<file path="config.mk">
export PLATFORM = ihp-sg13g2
export DESIGN_NAME = seq_udiv_unsign_flat
export DESIGN_NICKNAME = d
export VERILOG_FILES = /design/src/rtl/seq_udiv_unsign_if.sv /design/src/rtl/seq_udiv_unsign.sv /design/src/flat_wrapper.sv
export SDC_FILE = /design/constraint.sdc
export NUM_CORES = 1
export LEC_CHECK = 0
export ABC_CLOCK_PERIOD_IN_PS = 2660
export BUFFER_PORTS_ARGS = -buffer_cell sg13g2_buf_2
export CAP_MARGIN = 15
export CORE_ASPECT_RATIO = 0.7
export CORE_MARGIN = 25
export CORE_UTILIZATION = 57
export CTS_BUF_LIST = sg13g2_buf_4 sg13g2_buf_8 sg13g2_buf_16
export CTS_CLUSTER_DIAMETER = 40
export DETAILED_ROUTE_END_ITERATION = 7
export PLACE_DENSITY = 0.8
export SLEW_MARGIN = 40
export SYNTH_ARGS = -nofsm -noshare
export SYNTH_HDL_FRONTEND = slang
export SYNTH_SLANG_ARGS = --single-unit
</file>
<file path="constraint.sdc">
create_clock -name i_clk -period 2.66 [get_ports i_clk]
set_clock_uncertainty 0.2 [all_clocks]
set_input_delay 0 -clock i_clk [delete_from_list [all_inputs] [get_ports i_clk]]
set_output_delay 0 -clock i_clk [all_outputs]
set_load 0.01 [all_outputs]
</file>
<file path="src/rtl/seq_udiv_unsign_if.sv">
// Operand/result handshake bundle for seq_udiv_unsign.
// The DUT side uses the slave modport; the producer/consumer side uses master.
interface seq_udiv_unsign_if #(
    parameter int unsigned WIDTH = 24
);
    logic             i_valid;
    logic             o_ready;
    logic [WIDTH-1:0] i_dividend;
    logic [WIDTH-1:0] i_divisor;
    logic             o_valid;
    logic             i_out_ready;
    logic [WIDTH-1:0] o_quotient;
    logic [WIDTH-1:0] o_remainder;
    logic             o_div_zero;

    modport slave (
        input  i_valid, i_dividend, i_divisor, i_out_ready,
        output o_ready, o_valid, o_quotient, o_remainder, o_div_zero
    );

    modport master (
        output i_valid, i_dividend, i_divisor, i_out_ready,
        input  o_ready, o_valid, o_quotient, o_remainder, o_div_zero
    );
endinterface

</file>
<file path="src/rtl/seq_udiv_unsign.sv">
// Sequential unsigned radix-2 restoring divider, one quotient bit per clock,
// with valid/ready handshakes on both the operand and result sides.
module seq_udiv_unsign #(
    parameter int unsigned WIDTH = 24
) (
    input logic              i_clk,
    input logic              i_rst,
    seq_udiv_unsign_if.slave bus
);
    localparam int unsigned CNT_W = $clog2(WIDTH + 1);

    typedef enum logic [1:0] {
        IDLE,
        CALC,
        DONE
    } state_t;

    state_t           state_q, state_d;
    logic [WIDTH-1:0] q_q, q_d;
    logic [WIDTH-1:0] r_q, r_d;
    logic [WIDTH-1:0] dr_q, dr_d;
    logic [CNT_W-1:0] cnt_q, cnt_d;
    logic [WIDTH-1:0] quo_q, quo_d;
    logic [WIDTH-1:0] rem_q, rem_d;
    logic             dz_q, dz_d;
    logic [WIDTH:0]   trial;

    // The partial remainder is held in WIDTH bits: it stays below the divisor,
    // so the top bit of the WIDTH+1-bit remainder is always zero.
    always_ff @(posedge i_clk) begin
        if (i_rst) begin
            state_q <= IDLE;
            q_q     <= '0;
            r_q     <= '0;
            dr_q    <= '0;
            cnt_q   <= '0;
            quo_q   <= '0;
            rem_q   <= '0;
            dz_q    <= 1'b0;
        end else begin
            state_q <= state_d;
            q_q     <= q_d;
            r_q     <= r_d;
            dr_q    <= dr_d;
            cnt_q   <= cnt_d;
            quo_q   <= quo_d;
            rem_q   <= rem_d;
            dz_q    <= dz_d;
        end
    end

    always_comb begin
        state_d = state_q;
        q_d     = q_q;
        r_d     = r_q;
        dr_d    = dr_q;
        cnt_d   = cnt_q;
        quo_d   = quo_q;
        rem_d   = rem_q;
        dz_d    = dz_q;
        trial   = {r_q, q_q[WIDTH-1]} - {1'b0, dr_q};

        case (state_q)
            IDLE: begin
                if (bus.i_valid) begin
                    q_d   = bus.i_dividend;
                    r_d   = '0;
                    dr_d  = bus.i_divisor;
                    cnt_d = '0;
                    if (bus.i_divisor == '0) begin
                        state_d = DONE;
                        quo_d   = '1;
                        rem_d   = bus.i_dividend;
                        dz_d    = 1'b1;
                    end else begin
                        state_d = CALC;
                    end
                end
            end
            CALC: begin
                if (!trial[WIDTH]) begin
                    r_d = trial[WIDTH-1:0];
                    q_d = {q_q[WIDTH-2:0], 1'b1};
                end else begin
                    r_d = {r_q[WIDTH-2:0], q_q[WIDTH-1]};
                    q_d = {q_q[WIDTH-2:0], 1'b0};
                end
                cnt_d = cnt_q + CNT_W'(1);
                if (cnt_q == CNT_W'(WIDTH - 1)) begin
                    state_d = DONE;
                    quo_d   = q_d;
                    rem_d   = r_d;
                    dz_d    = 1'b0;
                end
            end
            DONE: begin
                if (bus.i_out_ready) begin
                    state_d = IDLE;
                end
            end
            default: state_d = IDLE;
        endcase
    end

    assign bus.o_ready     = (state_q == IDLE);
    assign bus.o_valid     = (state_q == DONE);
    assign bus.o_quotient  = quo_q;
    assign bus.o_remainder = rem_q;
    assign bus.o_div_zero  = dz_q;
endmodule

</file>
<file path="src/flat_wrapper.sv">
// flat-port wrapper written by rule: the top's interface ports become plain ports
module seq_udiv_unsign_flat 
#(
    parameter int unsigned WIDTH = 24
)
  (i_clk, i_rst, bus_i_valid, bus_i_dividend, bus_i_divisor, bus_i_out_ready, bus_o_ready, bus_o_valid, bus_o_quotient, bus_o_remainder, bus_o_div_zero);
  seq_udiv_unsign_if #(.WIDTH(WIDTH)) bus_i ();
  input logic i_clk;
  input logic i_rst;
  input wire logic [$bits(bus_i.i_valid)-1:0] bus_i_valid;
  input wire logic [$bits(bus_i.i_dividend)-1:0] bus_i_dividend;
  input wire logic [$bits(bus_i.i_divisor)-1:0] bus_i_divisor;
  input wire logic [$bits(bus_i.i_out_ready)-1:0] bus_i_out_ready;
  output wire logic [$bits(bus_i.o_ready)-1:0] bus_o_ready;
  output wire logic [$bits(bus_i.o_valid)-1:0] bus_o_valid;
  output wire logic [$bits(bus_i.o_quotient)-1:0] bus_o_quotient;
  output wire logic [$bits(bus_i.o_remainder)-1:0] bus_o_remainder;
  output wire logic [$bits(bus_i.o_div_zero)-1:0] bus_o_div_zero;
  assign bus_i.i_valid = bus_i_valid;
  assign bus_i.i_dividend = bus_i_dividend;
  assign bus_i.i_divisor = bus_i_divisor;
  assign bus_i.i_out_ready = bus_i_out_ready;
  assign bus_o_ready = bus_i.o_ready;
  assign bus_o_valid = bus_i.o_valid;
  assign bus_o_quotient = bus_i.o_quotient;
  assign bus_o_remainder = bus_i.o_remainder;
  assign bus_o_div_zero = bus_i.o_div_zero;
  seq_udiv_unsign #(.WIDTH(WIDTH)) u_core (.i_clk(i_clk), .i_rst(i_rst), .bus(bus_i));
endmodule
</file>
==> results.sh, run 1 <==
export IMPL_synth_cells=939
export IMPL_power_leakage_uw=0.427
export IMPL_power_uw=7120
export IMPL_metal2_length_mm=17.8
export IMPL_max_freq_mhz=407
export IMPL_routed_wl_mm=34.2
export IMPL_dieHeight_microns=180
export IMPL_layout_drive_gt1_share=0.123
export IMPL_fp_coreArea_sq_mm=0.0231
export IMPL_drtPass1Iterations=4
export IMPL_synth_top_cell_area_share=0.456
export IMPL_syn_area_sq_mm=0.0138
export IMPL_grt_antenna_before_repair=0
export IMPL_grt_usage=0.108
export IMPL_ys_ff_latch=128
export IMPL_wl_metal4_mm=1.93
export IMPL_rsz0062_at_grt="false"
export IMPL_dieArea_sq_mm=0.0424
export IMPL_r2r_end="u_core.r_q[16]"
export IMPL_fin_crit_ns=2.46
export IMPL_cts_tree="done"
export IMPL_period_share=0.925
export IMPL_cp_start_kind="flop"
export IMPL_crit_required_ns=2.69
export IMPL_dp_slack_ns=0.106
export IMPL_start_util=0.597
export IMPL_vias=7941
export IMPL_violations="fanout limit"
export IMPL_irDropWorstVdd_mv=9.68
export IMPL_syn_to_final_growth_pct=34.2
export IMPL_yosys_warnings=1
export IMPL_grt_max_degree=17
export IMPL_diodes=0
export IMPL_rrSetupSlack_ns=0.20
export IMPL_synth_top_area_cell="dfrbpq_1"
export IMPL_worst_slew_pin_slew_ns=0.502
export IMPL_slew_violations=0
export IMPL_gr_total_overflow=0
export IMPL_ys_seq_area_frac=0.456
export IMPL_io_pins=103
export IMPL_drcViolationCount=0
export IMPL_min_from="bus_i_dividend[14]"
export IMPL_syn_avg_cell_area_sq_um=14.6
export IMPL_root_buffer="buf_8"
export IMPL_htree_levels=5
export IMPL_setup_viol=0
export IMPL_worstSetupPathType="reg2reg"
export IMPL_place_area_sq_mm=0.0154
export IMPL_maxCapViolations=0
export IMPL_clock_sinks=128
export IMPL_rows=33
export IMPL_powerDensity_mw_per_mm2=386
export IMPL_holdPathEnd="u_core.bus.o_remainder[14]"
export IMPL_numCtsBuffers=49
export IMPL_dp_hpwl_mm=25.1
export IMPL_grt_pass1_vias=7969
export IMPL_synth_cell_types=37
export IMPL_die_w_microns=236
export IMPL_io_buffers=102
export IMPL_grt_first_pass_wirelength_mm=53.4
export IMPL_wl_metal3_mm=14.5
export IMPL_cts_clk_slew_worst_paths_ns=0.03
export IMPL_relSlewSlack=0.800
export IMPL_outcome="finished, violations left"
export IMPL_antenna_left=0
export IMPL_viasPerCell=6.04
export IMPL_hold_class="in2reg"
export IMPL_max_clock_path_buffers=3
export IMPL_wl_per_cell_microns=26.0
export IMPL_nNetsFinal=1369
export IMPL_place_gp_congestion=0.529
export IMPL_first_iter_violations=472
export IMPL_crit_fanout=7
export IMPL_fillCellCount=944
export IMPL_arrival_ns=2.49
export IMPL_nWellTaps=0
export IMPL_ys_top_cells_by_area="dfrbpq_1, a21oi_1, nand2_1, a221oi_1, o21ai_1"
export IMPL_drv_fanout=1
export IMPL_hold_ws_ns=0.0427
export IMPL_hold_viol_final=0
export IMPL_rr_worst_depth=13
export IMPL_end_kind="flop"
export IMPL_clkLatencyLatePin_ns=0.37
export IMPL_design_area_sq_mm=0.0185
export IMPL_r2r_start="u_core.dr_q[0]"
export IMPL_min_path_cells=4
export IMPL_tns_ns=0
export IMPL_fin_ws_ns=0.200
cells in the final DEF, fill, tap and decap left out, types with 2 or more instances in the layout:
cell             n
dlygate4sd3_1   93
nor2_1          53
or3_1            6
o21ai_1         69
a22oi_1          7
xnor2_1         21
a221oi_1        53
and2_1          11
or2_1            6
buf_16          16
and4_1           2
nor2b_1         18
buf_2          104
and3_1           5
a21o_1          12
nand4_1          9
xor2_1          12
nor4_1           9
nand3_1         28
nor4_2           2
a21oi_1        133
inv_1           72
dfrbpq_1       128
buf_1           81
buf_8           33
nand3b_1         2
nor3_2           2
tiehi          128
nand2b_1        31
nand2_1        144
nor3_1          19
registers in the layout, indices dropped and copies added, names as in the netlist:
register,count
u_core.bus.o_quotient,24
u_core.bus.o_remainder,24
u_core.dr_q,24
u_core.q_q,24
u_core.r_q,24
u_core.cnt_q,5
u_core.state_q,2
u_core.bus.o_div_zero,1
cells by family after synthesis:
group | Yosys count | share of synthesized area
AO/OA/AOI/OAI | 275 | 0.207
XOR/XNOR | 33 | 0.0348
buffers and inverters | 150 | 0.0842
flip-flops | 128 | 0.456
other | 1 | 0.000528
AND/OR/NAND/NOR | 352 | 0.218
cells in the mapped netlist:
| library cell | number |
|---|---|
| o21ai_1 | 69 |
| nor4_1 | 9 |
| tiehi | 1 |
| or4_1 | 1 |
| nor3_2 | 2 |
| buf_4 | 6 |
| nand2b_2 | 1 |
| dfrbpq_1 | 128 |
| nand4_1 | 9 |
| or3_1 | 6 |
| nor2b_1 | 18 |
| nand2_1 | 144 |
| and2_1 | 11 |
| dlygate4sd2_1 | 2 |
| buf_2 | 6 |
| nand3_1 | 28 |
| nor4_2 | 2 |
| nor2b_2 | 1 |
| nor3_1 | 19 |
| and4_1 | 2 |
| or4_2 | 1 |
| a21oi_2 | 1 |
| nand2b_1 | 31 |
| xor2_1 | 12 |
| a22oi_1 | 7 |
| xnor2_1 | 21 |
| or2_1 | 6 |
| nand3b_1 | 2 |
| inv_1 | 72 |
| nor2_1 | 53 |
| buf_1 | 56 |
| buf_8 | 8 |
| a21oi_1 | 133 |
| a21o_1 | 12 |
| and3_1 | 5 |
| a221oi_1 | 53 |
| or3_2 | 1 |
worst max-delay path by stage:
stage / startpoint / endpoint / slack (ns) / depth (start not counted)
floorplan: u_core.dr_q[8] / u_core.bus.o_remainder[1] / 0.61 / 11
global placement: u_core.dr_q[6] / u_core.r_q[16] / 0.25 / 12
detailed placement: u_core.dr_q[0] / u_core.r_q[16] / 0.11 / 13
CTS: u_core.dr_q[0] / u_core.r_q[16] / 0.10 / 13
global route: u_core.dr_q[6] / u_core.r_q[16] / 0.04 / 12
finish: u_core.dr_q[0] / u_core.r_q[16] / 0.20 / 13
power by group:
group | switching [uW] | total [uW] | internal, uW
sequential | 112 | 2900 | 2790
combinational | 1000 | 1710 | 709
clock | 729 | 2510 | 1780
total | 1840 | 7120 | 5280
repair_timing:
action,in CTS,in global routing
hold buffers,93,0
setup buffers,0,1
hold endpoints to repair,91,0
endpoints found under the setup margin,0,9
gates resized for setup,0,0
per-layer routing:
metal	track usage	vias up	share of wire
Metal5	0	-	0.0016
Metal4	0.00455	8	0.056
Metal3	0.166	314	0.42
Metal2	0.277	3662	0.52
Metal1	-	3957	-
layout make-up:
type | instances | area, sq um | share of cell area
multi-input combinational | 660 | 6320 | 0.342
sequential | 128 | 6270 | 0.340
timing repair buffer | 278 | 3050 | 0.165
clock buffer | 49 | 1500 | 0.0815
tie | 128 | 929 | 0.0503
inverter | 72 | 392 | 0.0212
critical path, cell delays in order, from the launching register on:
cell	delay, ns
dfrbpq_1	0.19
nor2b_2	0.14
a21oi_1	0.11
o21ai_1	0.11
nand4_1	0.20
a221oi_1	0.33
o21ai_1	0.18
xnor2_1	0.16
buf_1	0.19
buf_1	0.17
nor3_2	0.07
xnor2_1	0.09
nand2b_1	0.11
a21oi_1	0.07
per-stage QoR:
stage	util	cells
after floorplan	-	1066
after global placement	0.670	1172
after detailed placement	0.670	1172
after CTS	0.801	1314
after global routing	0.801	1315
final	0.801	1315
Note: power is estimated with default switching activity, not from simulation.
==> run 2: changes to the inputs <==
--- a/config.mk
+++ b/config.mk
@@ -6,15 +6,17 @@
 export NUM_CORES = 1
 export LEC_CHECK = 0
 export ABC_CLOCK_PERIOD_IN_PS = 2660
-export BUFFER_PORTS_ARGS = -buffer_cell sg13g2_buf_2
 export CAP_MARGIN = 15
-export CORE_ASPECT_RATIO = 0.7
+export CELL_PAD_IN_SITES_DETAIL_PLACEMENT = 0
+export CELL_PAD_IN_SITES_GLOBAL_PLACEMENT = 1
+export CORE_ASPECT_RATIO = 1.5
 export CORE_MARGIN = 25
-export CORE_UTILIZATION = 57
+export CORE_UTILIZATION = 50
 export CTS_BUF_LIST = sg13g2_buf_4 sg13g2_buf_8 sg13g2_buf_16
 export CTS_CLUSTER_DIAMETER = 40
 export DETAILED_ROUTE_END_ITERATION = 7
-export PLACE_DENSITY = 0.8
+export DONT_BUFFER_PORTS = 1
+export PLACE_DENSITY_LB_ADDON = 0.1
 export SLEW_MARGIN = 40
 export SYNTH_ARGS = -nofsm -noshare
 export SYNTH_HDL_FRONTEND = slang
==> run 2 against run 1 <==
The run ends with hold timing, fanout limit unresolved. Critical path depth is 1 lower. Power is 1.8% higher. Register-to-register slack worse by 0.06 ns. Highest routed layer unchanged. Worst setup slack worse by 0.056 ns. Non-clock buffer count is 1 higher. Clock power hardly changed. Cell count hardly changed. Critical endpoint is now u_core.bus.o_quotient[2]. Via count is 2.2% lower. Largest power group unchanged.
==> results.sh, run 2 (synthesized netlist as in run 1, its figures left out) <==
export IMPL_nNetsFinal=1370
export IMPL_period_share=0.946
export IMPL_die_w_microns=185
export IMPL_gr_total_overflow=0
export IMPL_maxCapViolations=0
export IMPL_power_frac_comb=0.251
export IMPL_critPathLaunch="u_core.state_q[0]"
export IMPL_clkLatencyLatePin_ns=0.37
export IMPL_min_from="i_rst"
export IMPL_r2r_start="u_core.state_q[0]"
export IMPL_grt_max_degree=105
export IMPL_end_kind="flop"
export IMPL_power_uw=7250
export IMPL_hold_ws_ns=-0.0738
export IMPL_drv_fanout=3
export IMPL_vias=7763
export IMPL_numCtsBuffers=49
export IMPL_drtPass1Iterations=4
export IMPL_seqPwrFrac=0.400
export IMPL_power_share_clock=0.349
export IMPL_cts_tree="done"
export IMPL_root_buffer="buf_8"
export IMPL_dp_hpwl_mm=23.3
export IMPL_grt_pass1_vias=7640
export IMPL_worstSetupPathType="reg2reg"
export IMPL_dieHeight_microns=253
export IMPL_rrSetupSlack_ns=0.14
export IMPL_outcome="finished, violations left"
export IMPL_slew_violations=0
export IMPL_power_switching_uw=1830
export IMPL_relSlewSlack=0.812
export IMPL_fin_ws_ns=0.144
export IMPL_hold_class="in2reg"
export IMPL_worst_slew_pin_slew_ns=0.471
export IMPL_rows=53
export IMPL_critPathMaxStageDelay_ns=0.42
export IMPL_max_clock_path_buffers=3
export IMPL_routed_wl_mm=34.8
export IMPL_metal2_length_mm=19.1
export IMPL_start_util=0.509
export IMPL_max_freq_mhz=397
export IMPL_viasPerCell=5.90
export IMPL_power_leakage_uw=0.635
export IMPL_violations="hold timing, fanout limit"
export IMPL_htree_levels=5
export IMPL_wl_metal4_mm=1.50
export IMPL_setup_viol=0
export IMPL_fp_coreArea_sq_mm=0.0270
export IMPL_io_buffers=0
export IMPL_grt_first_pass_wirelength_mm=52.5
export IMPL_switching_share=0.252
export IMPL_power_report_internal_total_uw=5420
export IMPL_fin_crit_ns=2.52
export IMPL_wl_per_cell_microns=26.4
export IMPL_final_common_cell="dlygate4sd3_1"
export IMPL_place_gp_congestion=0.523
export IMPL_crit_path_cell_trace="buf_2 > buf_1 > nand3_1 > o21ai_1 > a21oi_1 > inv_1 > nand2_2 > buf_1 > buf_1 > buf_1 > a221oi_1 > dlygate4sd3_1"
export IMPL_dp_slack_ns=0.0738
export IMPL_crit_required_ns=2.70
export IMPL_cpMaxStageDelayCell="dlygate4sd3_1"
export IMPL_crit_fanout=8
export IMPL_irDropWorstVdd_mv=10.7
export IMPL_final_cell_mix="dlygate4sd3_1, nand2_1, a21oi_1"
export IMPL_dieArea_sq_mm=0.0469
export IMPL_drcViolationCount=0
export IMPL_arrival_ns=2.56
export IMPL_cts_clk_slew_worst_paths_ns=0.02
export IMPL_tns_ns=0
export IMPL_io_pins=103
export IMPL_grt_antenna_before_repair=0
export IMPL_syn_to_final_growth_pct=40.8
export IMPL_hold_viol_final=3
export IMPL_diodes=0
export IMPL_layout_drive_gt1_share=0.0593
export IMPL_nWellTaps=0
export IMPL_grt_usage=0.0973
export IMPL_cpMostUsedCell="buf_1"
export IMPL_powerDensity_mw_per_mm2=374
export IMPL_clock_sinks=128
export IMPL_antenna_left=0
export IMPL_wl_metal3_mm=14.2
export IMPL_cp_start_kind="flop"
export IMPL_first_iter_violations=525
==> run 2: cell count changes in the layout (fill, tap and decap cells not counted), moves of 4 or more <==
cell,previous run,this run
buf_1,81,68
buf_2,104,8
dlygate4sd3_1,93,200
nor2_1,53,49
nor2_2,0,4
==> run 2: final timing paths <==
check                             endpoint  cells after the start
setup reg to reg  u_core.bus.o_quotient[2]                     12
setup / recovery  u_core.bus.o_quotient[2]                     12
hold / removal    u_core.bus.o_quotient[2]                      2
hold reg to reg             u_core.r_q[19]                      2
==> run 2: final cells by class <==
type                    instances  area (sq um)
repair buffers                279          3920
fillers                      1230          7650
inverters                      72           392
multi-input cells             660          6340
tie cells                     128           929
clock buffers                  49          1500
flip-flops and latches        128          6270
==> run 2: layer usage <==
layer | GRT usage | vias to the layer above | part of all wire
Metal5 | 0 | - | 0.00052
Metal3 | 0.142 | 250 | 0.41
Metal2 | 0.257 | 3558 | 0.55
Metal4 | 0.00197 | 2 | 0.043
Metal1 | - | 3953 | -
==> run 2: stage by stage <==
stage	cells	hold slack, ns	utilization	instance area [sq um]
floorplan	1066	-0.0942	-	14700
global placement	1059	-0.0906	0.535	14400
detailed placement	1059	-0.0890	0.535	14400
CTS	1298	-0.477	0.705	19100
global route	1316	-0.000946	0.717	19400
finish	1316	-0.0738	0.717	19400
==> run 2: power groups by stage <==
stage	registers, uW	clock network [uW]	logic [uW]
4_1_cts	2900	2530	1700
6_report	2900	2530	1820
3_5_place_dp	2920	0	1530
5_1_grt	2920	2640	2000
2_1_floorplan	2860	0	1310
3_3_place_gp	2920	0	1520
==> run 2: repair_timing <==
item | in CTS | in global routing
setup buffers | 0 | 7
endpoints found under the setup margin | 0 | 67
hold buffers | 190 | 11
gates resized for setup | 0 | 14
endpoints found under the hold margin | 127 | 46
==> run 2: worst max-delay path: cells and delay by family (launching register included) <==
| kind | cells | cell delay, ns |
|---|---|---|
| AO/OA/AOI/OAI | 3 | 0.38 |
| buffers and inverters | 7 | 1.33 |
| flip-flops | 1 | 0.23 |
| AND/OR/NAND/NOR | 2 | 0.26 |
==> run 3: changes to the inputs <==
--- a/config.mk
+++ b/config.mk
@@ -5,7 +5,7 @@
 export SDC_FILE = /design/constraint.sdc
 export NUM_CORES = 1
 export LEC_CHECK = 0
-export ABC_CLOCK_PERIOD_IN_PS = 2660
+export ABC_CLOCK_PERIOD_IN_PS = 2600
 export CAP_MARGIN = 15
 export CELL_PAD_IN_SITES_DETAIL_PLACEMENT = 0
 export CELL_PAD_IN_SITES_GLOBAL_PLACEMENT = 1
@@ -16,6 +16,7 @@
 export CTS_CLUSTER_DIAMETER = 40
 export DETAILED_ROUTE_END_ITERATION = 7
 export DONT_BUFFER_PORTS = 1
+export MAX_ROUTING_LAYER = Metal4
 export PLACE_DENSITY_LB_ADDON = 0.1
 export SLEW_MARGIN = 40
 export SYNTH_ARGS = -nofsm -noshare
==> constraint.sdc (replaced) <==
create_clock -name i_clk -period 2.6 [get_ports i_clk]
set_clock_uncertainty 0.2 [all_clocks]
set_input_delay 0 -clock i_clk [delete_from_list [all_inputs] [get_ports i_clk]]
set_output_delay 0 -clock i_clk [all_outputs]
set_load 0.01 [all_outputs]
==> run 3 against run 2 <==
The run still ends with hold timing, fanout limit unresolved. Worst setup slack lost 0.030 ns. Cell count down 0.38%. Power increased by 2.0%. Critical path depth stayed put. First-iteration DRC count shrank 5.5%. Wire length is 2.1% lower. Register-to-register slack got worse by 0.03 ns. Largest cell class unchanged.
==> results.sh, run 3 (synthesized netlist as in run 1, its figures left out) <==
export IMPL_outcome="finished, violations left"
export IMPL_violations="hold timing, fanout limit"
export IMPL_io_buffers=0
export IMPL_cp_buffers_inverters=3
export IMPL_setup_viol=0
export IMPL_crit_family="compound AO/OA/AOI/OAI gates"
export IMPL_dieArea_sq_mm=0.0469
export IMPL_grt_first_pass_wirelength_mm=52.3
export IMPL_fp_coreArea_sq_mm=0.0270
export IMPL_root_buffer="buf_8"
export IMPL_grt_max_degree=105
export IMPL_place_gp_congestion=0.648
export IMPL_diodes=0
export IMPL_maxCapViolations=0
export IMPL_gr_total_overflow=0
export IMPL_final_common_cell="dlygate4sd3_1"
export IMPL_slew_violations=0
export IMPL_routed_wl_mm=34.1
export IMPL_hold_class="in2reg"
export IMPL_power_leakage_uw=0.636
export IMPL_start_util=0.509
export IMPL_layout_drive_gt1_share=0.0625
export IMPL_clkLatencyLatePin_ns=0.37
export IMPL_end_kind="flop"
export IMPL_dieHeight_microns=253
export IMPL_htree_levels=5
export IMPL_grt_pass1_vias=7569
export IMPL_fin_crit_ns=2.49
export IMPL_worstSetupPathType="reg2reg"
export IMPL_hold_viol_final=36
export IMPL_drtPass1Iterations=4
export IMPL_grt_usage=0.132
export IMPL_fin_ws_ns=0.114
export IMPL_crit_fanout=8
export IMPL_max_clock_path_buffers=3
export IMPL_nWellTaps=0
export IMPL_cpMaxStageDelayCell="dlygate4sd3_1"
export IMPL_clock_sinks=128
export IMPL_final_cell_mix="dlygate4sd3_1, nand2_1, a21oi_1"
export IMPL_io_pins=103
export IMPL_rows=53
export IMPL_antenna_left=0
export IMPL_crit_path_cell_trace="nor2b_1 > o21ai_1 > or4_2 > a221oi_1 > o21ai_1 > xor2_1 > buf_8 > buf_2 > a21oi_1 > o21ai_1 > nand2_1 > dlygate4sd3_1"
export IMPL_cp_start_kind="flop"
export IMPL_worst_slew_pin_slew_ns=0.357
export IMPL_powerDensity_mw_per_mm2=382
export IMPL_cpMostUsedCell="o21ai_1"
export IMPL_crit_required_ns=2.64
export IMPL_finish_utilization=0.716
export IMPL_max_freq_mhz=402
export IMPL_nNetsFinal=1365
export IMPL_hold_ws_ns=-0.374
export IMPL_place_inst=1055
export IMPL_die_w_microns=185
export IMPL_irDropWorstVdd_mv=4.36
export IMPL_rrSetupSlack_ns=0.11
export IMPL_period_share=0.956
export IMPL_cts_clk_slew_worst_paths_ns=0.03
export IMPL_wl_per_cell_microns=26.0
export IMPL_dp_slack_ns=0.126
export IMPL_relSlewSlack=0.858
export IMPL_syn_to_final_growth_pct=40.7
export IMPL_vias=7805
export IMPL_grt_antenna_before_repair=0
export IMPL_layout_cells_non_filler=1311
export IMPL_critPathMaxStageDelay_ns=0.38
export IMPL_drcViolationCount=0
export IMPL_drv_fanout=2
export IMPL_first_iter_violations=496
export IMPL_viasPerCell=5.95
export IMPL_dp_hpwl_mm=23.4
export IMPL_numCtsBuffers=49
export IMPL_cts_tree="done"
export IMPL_arrival_ns=2.53
-- run 3: worst paths after layout --
check / from / to / cells past startpoint
setup / recovery: u_core.dr_q[8] / u_core.r_q[8] / 12
setup reg to reg: u_core.dr_q[8] / u_core.r_q[8] / 12
hold / removal: i_rst / u_core.r_q[15] / 2
hold reg to reg: u_core.r_q[1] / u_core.r_q[1] / 2
-- run 3: area by class of cell --
type | count | area [sq um]
Fill cell | 1232 | 7680
Multi-Input combinational cell | 660 | 6340
Sequential cell | 128 | 6270
Timing Repair Buffer | 274 | 3900
Clock buffer | 49 | 1500
Tie cell | 128 | 929
Inverter | 72 | 392
-- run 3: power by group --
| part | total, uW | switching [uW] | internal, uW |
|---|---|---|---|
| registers | 2980 | 119 | 2860 |
| logic | 1830 | 1000 | 832 |
| clock network | 2580 | 760 | 1820 |
| total | 7390 | 1880 | 5510 |
-- run 3: timing repair --
| action | CTS | global route |
|---|---|---|
| endpoints found under the setup margin | 0 | 36 |
| hold buffers | 193 | 6 |
| gates resized for setup | 0 | 12 |
| setup buffers | 0 | 8 |
| hold endpoints to repair | 128 | 62 |
-- run 3: per-stage QoR --
stage	setup TNS, ns	cell area, sq um	total power (uW)
floorplan	0	14700	4270
global placement	0	14500	4550
detailed placement	0	14500	4550
CTS	0	19100	7310
global route	-0.0688	19300	7700
finish	0	19300	7390
-- run 3: metal layers --
layer   track usage  up-vias  wire length (microns)
Metal5            -        -                      0
Metal4            0        0                   1120
Metal3        0.139      209                  14000
Metal2        0.256     3626                  19000
Metal1            -     3970                      -
